### src/rtl/sa_input_skewer.sv
// Upstream feeder for the systolic array: buffers a SIZE x SIZE signed matrix row by row,
// then replays it onto the west edge as a diagonal wavefront (lane k = column k, delayed k cycles).
//
//   state     | meaning
//   ----------+-----------------------------------------------------------
//   ST_LOAD   | accepting rows, one per in_valid handshake
//   ST_FULL   | complete matrix buffered, waiting for start
//   ST_STREAM | issuing wavefronts t = 0 .. 2*SIZE-2 on registered outputs
module sa_input_skewer #(
    parameter int WIDTH = 16,
    parameter int SIZE  = 10
) (
    input  logic                  clk,
    input  logic                  rst,
    input  logic                  in_valid,
    output logic                  in_ready,
    input  logic [SIZE*WIDTH-1:0] in_row,
    input  logic                  start,
    output logic                  loaded,
    output logic                  busy,
    output logic                  skew_valid,
    output logic [SIZE-1:0]       lane_valid,
    output logic [SIZE*WIDTH-1:0] skew_data,
    output logic                  done
);

    localparam int RW  = $clog2(SIZE + 1);
    localparam int TW  = $clog2(2 * SIZE);
    localparam int RIX = (SIZE > 1) ? $clog2(SIZE) : 1;

    localparam logic [RW-1:0] ROW_LAST = RW'(SIZE - 1);
    localparam logic [TW-1:0] T_LAST   = TW'(2 * SIZE - 2);

    typedef enum logic [1:0] {
        ST_LOAD   = 2'd0,
        ST_FULL   = 2'd1,
        ST_STREAM = 2'd2
    } state_t;

    state_t state, state_nxt;

    logic [RW-1:0]         row_cnt;
    logic [TW-1:0]         wave_cnt;
    logic [WIDTH-1:0]      mem [SIZE][SIZE];

    logic                  row_wr;
    logic                  wave_first;
    logic                  wave_last;
    logic                  wave_adv;
    logic [TW-1:0]         wave_sel;
    logic [SIZE-1:0]       valid_nxt;
    logic [SIZE*WIDTH-1:0] data_nxt;

    always_ff @(posedge clk or negedge rst) begin
        if (!rst) begin
            state <= ST_LOAD;
        end else begin
            state <= state_nxt;
        end
    end

    always_comb begin
        state_nxt  = state;
        row_wr     = 1'b0;
        wave_first = 1'b0;
        wave_last  = 1'b0;
        in_ready   = 1'b0;
        loaded     = 1'b0;
        busy       = 1'b0;
        case (state)
            ST_LOAD: begin
                in_ready = 1'b1;
                row_wr   = in_valid;
                if (in_valid && (row_cnt == ROW_LAST)) begin
                    state_nxt = ST_FULL;
                end
            end
            ST_FULL: begin
                loaded = 1'b1;
                if (start) begin
                    wave_first = 1'b1;
                    state_nxt  = ST_STREAM;
                end
            end
            ST_STREAM: begin
                busy = 1'b1;
                if (wave_cnt == T_LAST) begin
                    wave_last = 1'b1;
                    state_nxt = ST_LOAD;
                end
            end
            default: begin
                state_nxt = ST_LOAD;
            end
        endcase
    end

    assign wave_adv = busy && !wave_last;
    // Wavefront about to be registered: t=0 on the start edge, otherwise the successor.
    assign wave_sel = wave_first ? '0 : (wave_cnt + TW'(1));

    for (genvar k = 0; k < SIZE; k++) begin : g_lane
        logic [TW-1:0] row_idx;
        assign row_idx      = wave_sel - TW'(k);
        assign valid_nxt[k] = (wave_sel >= TW'(k)) && (row_idx <= TW'(SIZE - 1));
        assign data_nxt[k*WIDTH +: WIDTH] = valid_nxt[k] ? mem[RIX'(row_idx)][k] : '0;
    end

    always_ff @(posedge clk or negedge rst) begin
        if (!rst) begin
            row_cnt    <= '0;
            wave_cnt   <= '0;
            lane_valid <= '0;
            skew_data  <= '0;
            done       <= 1'b0;
        end else begin
            if (row_wr) begin
                row_cnt <= (row_cnt == ROW_LAST) ? '0 : (row_cnt + RW'(1));
            end
            if (wave_first || wave_adv) begin
                wave_cnt   <= wave_sel;
                lane_valid <= valid_nxt;
                skew_data  <= data_nxt;
            end else if (wave_last) begin
                wave_cnt   <= '0;
                lane_valid <= '0;
                skew_data  <= '0;
            end
            done <= wave_last;
        end
    end

    // Matrix storage needs no reset; rows are always rewritten before being streamed.
    always_ff @(posedge clk) begin
        if (row_wr) begin
            for (int j = 0; j < SIZE; j++) begin
                mem[RIX'(row_cnt)][j] <= in_row[j*WIDTH +: WIDTH];
            end
        end
    end

    assign skew_valid = |lane_valid;

endmodule

### config.mk
export PLATFORM = ihp-sg13g2
export DESIGN_NAME = sa_input_skewer
export DESIGN_NICKNAME = d
export VERILOG_FILES = /design/src/rtl/sa_input_skewer.sv
export SDC_FILE = /design/constraint.sdc
export NUM_CORES = 2
export LEC_CHECK = 0
export ABC_AREA = 1
export BUFFER_PORTS_ARGS = -buffer_cell sg13g2_buf_2
export CORE_ASPECT_RATIO = 1.1
export CORE_MARGIN = 17
export CORE_UTILIZATION = 25
export DETAILED_ROUTE_END_ITERATION = 16
export GPL_TIMING_DRIVEN = 0
export HOLD_SLACK_MARGIN = 0.15
export PLACE_DENSITY = 0.5
export SLEW_MARGIN = 25
export SYNTH_ARGS = -nofsm -noshare
export SYNTH_HDL_FRONTEND = slang
export SYNTH_SLANG_ARGS = --single-unit
### constraint.sdc
create_clock -name clk -period 1.82 [get_ports clk]
set_input_delay 0.364 -clock clk [delete_from_list [all_inputs] [get_ports clk]]
set_output_delay 0.364 -clock clk [all_outputs]
set_load 0.02 [all_outputs]
==> flow_summary_export.csv <==
group,metric,value,unit
floorplan,die_area,653800,sq um
timing,finalHoldViolations,0,
grt,antenna_found_initial,22,
placement,place_worst_setup_slack,-2.559,ns
timing,setup_viol_count_final,663,
floorplan,die_h,846.4,um
route,detail_route.wirelength,544000,um
final_layout,fin_util,33.10,%
timing,fin_crit,2.282,ns
run_status,failing_checks,"setup timing",
timing,finalClockSkew,0.01885,ns
grt,overflow,0,
clocking,cts.sink_count,1782,
final_layout,final_layout_size_suffix_gt1_share,14.87,%
worst_setup_path,critical_path.max_fanout,8,
final_layout,final.fill_count,38940,
timing,hold_slack,0.2825,ns
grt,grt_pass1_vias,73900,
route,drc_violation_count_after_routing,0,
floorplan,die_w,772.5,um
final_layout,area_delta_synth_final,31.72,%
yosys,synthesis.area,150000,sq um
floorplan,rows,214,
final_layout,layout.cells.non_filler,12630,
timing,rsz_0062_raised_after_global_routing,"yes",
route,initialDrtViolationCount,5588,
grt,grt_first_pass_wirelength,717400,um
grt,total_routing_usage_reported_by_global_routing,10.29,%
worst_setup_path,timing.critical_path.from_type,"flop",
timing,achievable-frequency,0.4382,GHz
floorplan,n_tap_cell,0,
yosys,post_synth_num_cell_types,30,
clocking,cts_max_path_buffers,4,
final_layout,mostFrequentLayoutCells,"2466 x sg13g2_nand2_1, 1988 x sg13g2_o21ai_1, 1776 x sg13g2_dfrbpq_1, 1600 x sg13g2_tiehi, 738 x sg13g2_buf_2",
route,routed_via_density,5.954,
timing,post-route-period-util,125.4,%
yosys,synth.yosys.seq_area_share,58.21,%
clocking,cts_tree,"built",
clocking,worstSkewPairLatency,0.44,ns
route,drt.antenna.violating_nets,0,
grt,grt_start_max_net_pins,9,
floorplan,boundaryPins,339,
placement,place_inst,12020,
pwr,p_total,181.3,mW
timing,final_critical_path_setup_slack,-0.4622,ns
final_layout,layout_commonest_cell,"sg13g2_nand2_1",
pwr,total_leakage_power,26190,nW
timing,slew-limit-headroom,75.08,%
pwr,max-vdd-ir-drop,0.03132,V
placement,area_after_dpl,170500,sq um
yosys,synth.ff_latch_count,1782,
placement,place.detailed.hpwl,435100,um
floorplan,coreArea,596800,sq um
clocking,cts_root_buf,"sg13g2_buf_16",
yosys,yosysWarnings,1,
placement,gp_congestion,0.4728,
worst_setup_path,timing.critical_path.arrival,2.60,ns
final_layout,finalNetCount,12790,
yosys,syn-instance-count,9278,
yosys,mean_cell_area_of_the_mapped_netlist,16.17,sq um
run_status,status,"complete, but fails checks",
worst_setup_path,end_kind,"flop",
worst_setup_path,cp.required,2.14,ns
final_layout,layout.cell_area.non_filler,197600,sq um
placement,port_buffer_cells,338,
route,drt-wirelength-per-cell,43.08,um
timing,finalMaxSlewViolations,0,
clocking,tritoncts.num_buffers,264,
clocking,path_clk_slew,0.03,ns
min_path,worst_hold_path_type,"flop to flop",
timing,max_slew.worst_pin.slew,0.6248,ns
timing,fin_setup_tns,-86.42,ns
worst_setup_path,setup.worst_path.class,"flop to flop",
pwr,power_density_over_the_cells,917.6,nW/um^2
route,drt_pass1_iterations,7,
timing,drv_fanout,0,
worst_setup_path,ff2ff_setup_slack,-0.46,ns
floorplan,starting_density_of_the_core,25.13,%
clocking,cts.htree.levels,5,
job,count_of_maximum_capacitance_violations,0,
route,num_vias,75180,
==> layout make-up <==
class | count | area [sq um] | area share [%]
buffer | 714 | 10700 | 5.418
clock buffer | 265 | 12020 | 6.085
clock inverter | 2 | 10.89 | 0.005511
tie | 1600 | 11610 | 5.878
timing repair buffer | 1490 | 19470 | 9.855
antenna | 4 | 21.77 | 0.01102
inverter | 292 | 1709 | 0.8652
sequential | 1782 | 87310 | 44.19
multi-input combinational | 6478 | 54700 | 27.69
==> cell families (layout without fill, tap and decap cells) <==
kind of cell              Yosys count  count (layout)  synth area share (%)
xor gates and xnor gates            5               5               0.04839
DFF                              1782            1782                 58.21
AOI/OAI and AO/OA                2434            2434                 14.90
buffers and inverters            1017            2763                 5.910
and+or+nand+nor                  4039            4039                 20.93
other                               1            1604              0.004839
==> worst paths after layout <==
kind | endpoint | from | cells after the start
worst max-delay path | skew_data[47] | state[0] | 22
worst min-delay path | mem[0][61] | mem[0][61] | 2
worst max register to register | skew_data[47] | state[0] | 22
worst min register to register | mem[0][61] | mem[0][61] | 2
max in group asynchronous | skew_data[153] | rst | 6
min in group asynchronous | skew_data[59] | rst | 3
==> repair_timing <==
item,CTS,global route
hold endpoints to repair,308,5
hold buffers,155,4
pin swaps,144,184
setup buffers,90,101
gates resized for setup,972,609
setup endpoints to repair,1803,1522
==> power breakdown <==
part | switching, mW | internal, mW
Sequential | 5.68 | 76.4
Clock | 12.5 | 21.2
Combinational | 38.1 | 27.3
==> routing by layer <==
metal   vias up  track usage, %  routed length, um
Metal2    35690           23.19             259000
Metal3     2285           17.58             253900
Metal5        -          0.1337               2160
Metal1    37080               -                  -
Metal4      126          0.7564              28910
==> registers in the layout (all words and copies together) (netlist names) <==
signal / flops
done: 1
lane_valid: 10
mem: 1600
row_cnt: 4
skew_data: 160
state: 2
wave_cnt: 5
==> worst max-delay path: stages, from the launching register on <==
cell	delay, ns
sg13g2_dfrbpq_2	0.18
sg13g2_buf_8	0.07
sg13g2_buf_8	0.07
sg13g2_nand3_1	0.05
sg13g2_buf_8	0.09
sg13g2_buf_8	0.07
sg13g2_buf_16	0.06
sg13g2_buf_16	0.07
sg13g2_buf_16	0.06
sg13g2_nand2_2	0.05
sg13g2_buf_8	0.09
sg13g2_buf_8	0.07
sg13g2_buf_16	0.07
sg13g2_buf_16	0.07
sg13g2_buf_16	0.08
sg13g2_buf_16	0.07
sg13g2_buf_8	0.09
sg13g2_buf_16	0.10
sg13g2_buf_16	0.08
sg13g2_o21ai_1	0.36
sg13g2_a21oi_2	0.15
sg13g2_nand2_2	0.07
sg13g2_nand2_2	0.04
==> cell usage after synthesis, drive strengths merged <==
library cell,number,area (sq um)
a21oi,302,2740
and2,2,18.14
dfrbpq,1782,87300
buf,725,7230
nand4,8,87.09
inv,292,1633
a22oi,136,1475
o21ai,1988,18040
and3,1,12.70
nor4,2,21.77
nand2b,357,3239
nand3,387,3511
nor2b,261,2368
a21o,8,101.6
nor2,345,2526
nand3b,28,355.6
xnor2,4,58.06
nand2,2644,19210
nor3,4,36.29
tiehi,1,7.258
xor2,1,14.52
Note: power is estimated with default switching activity, not from simulation.
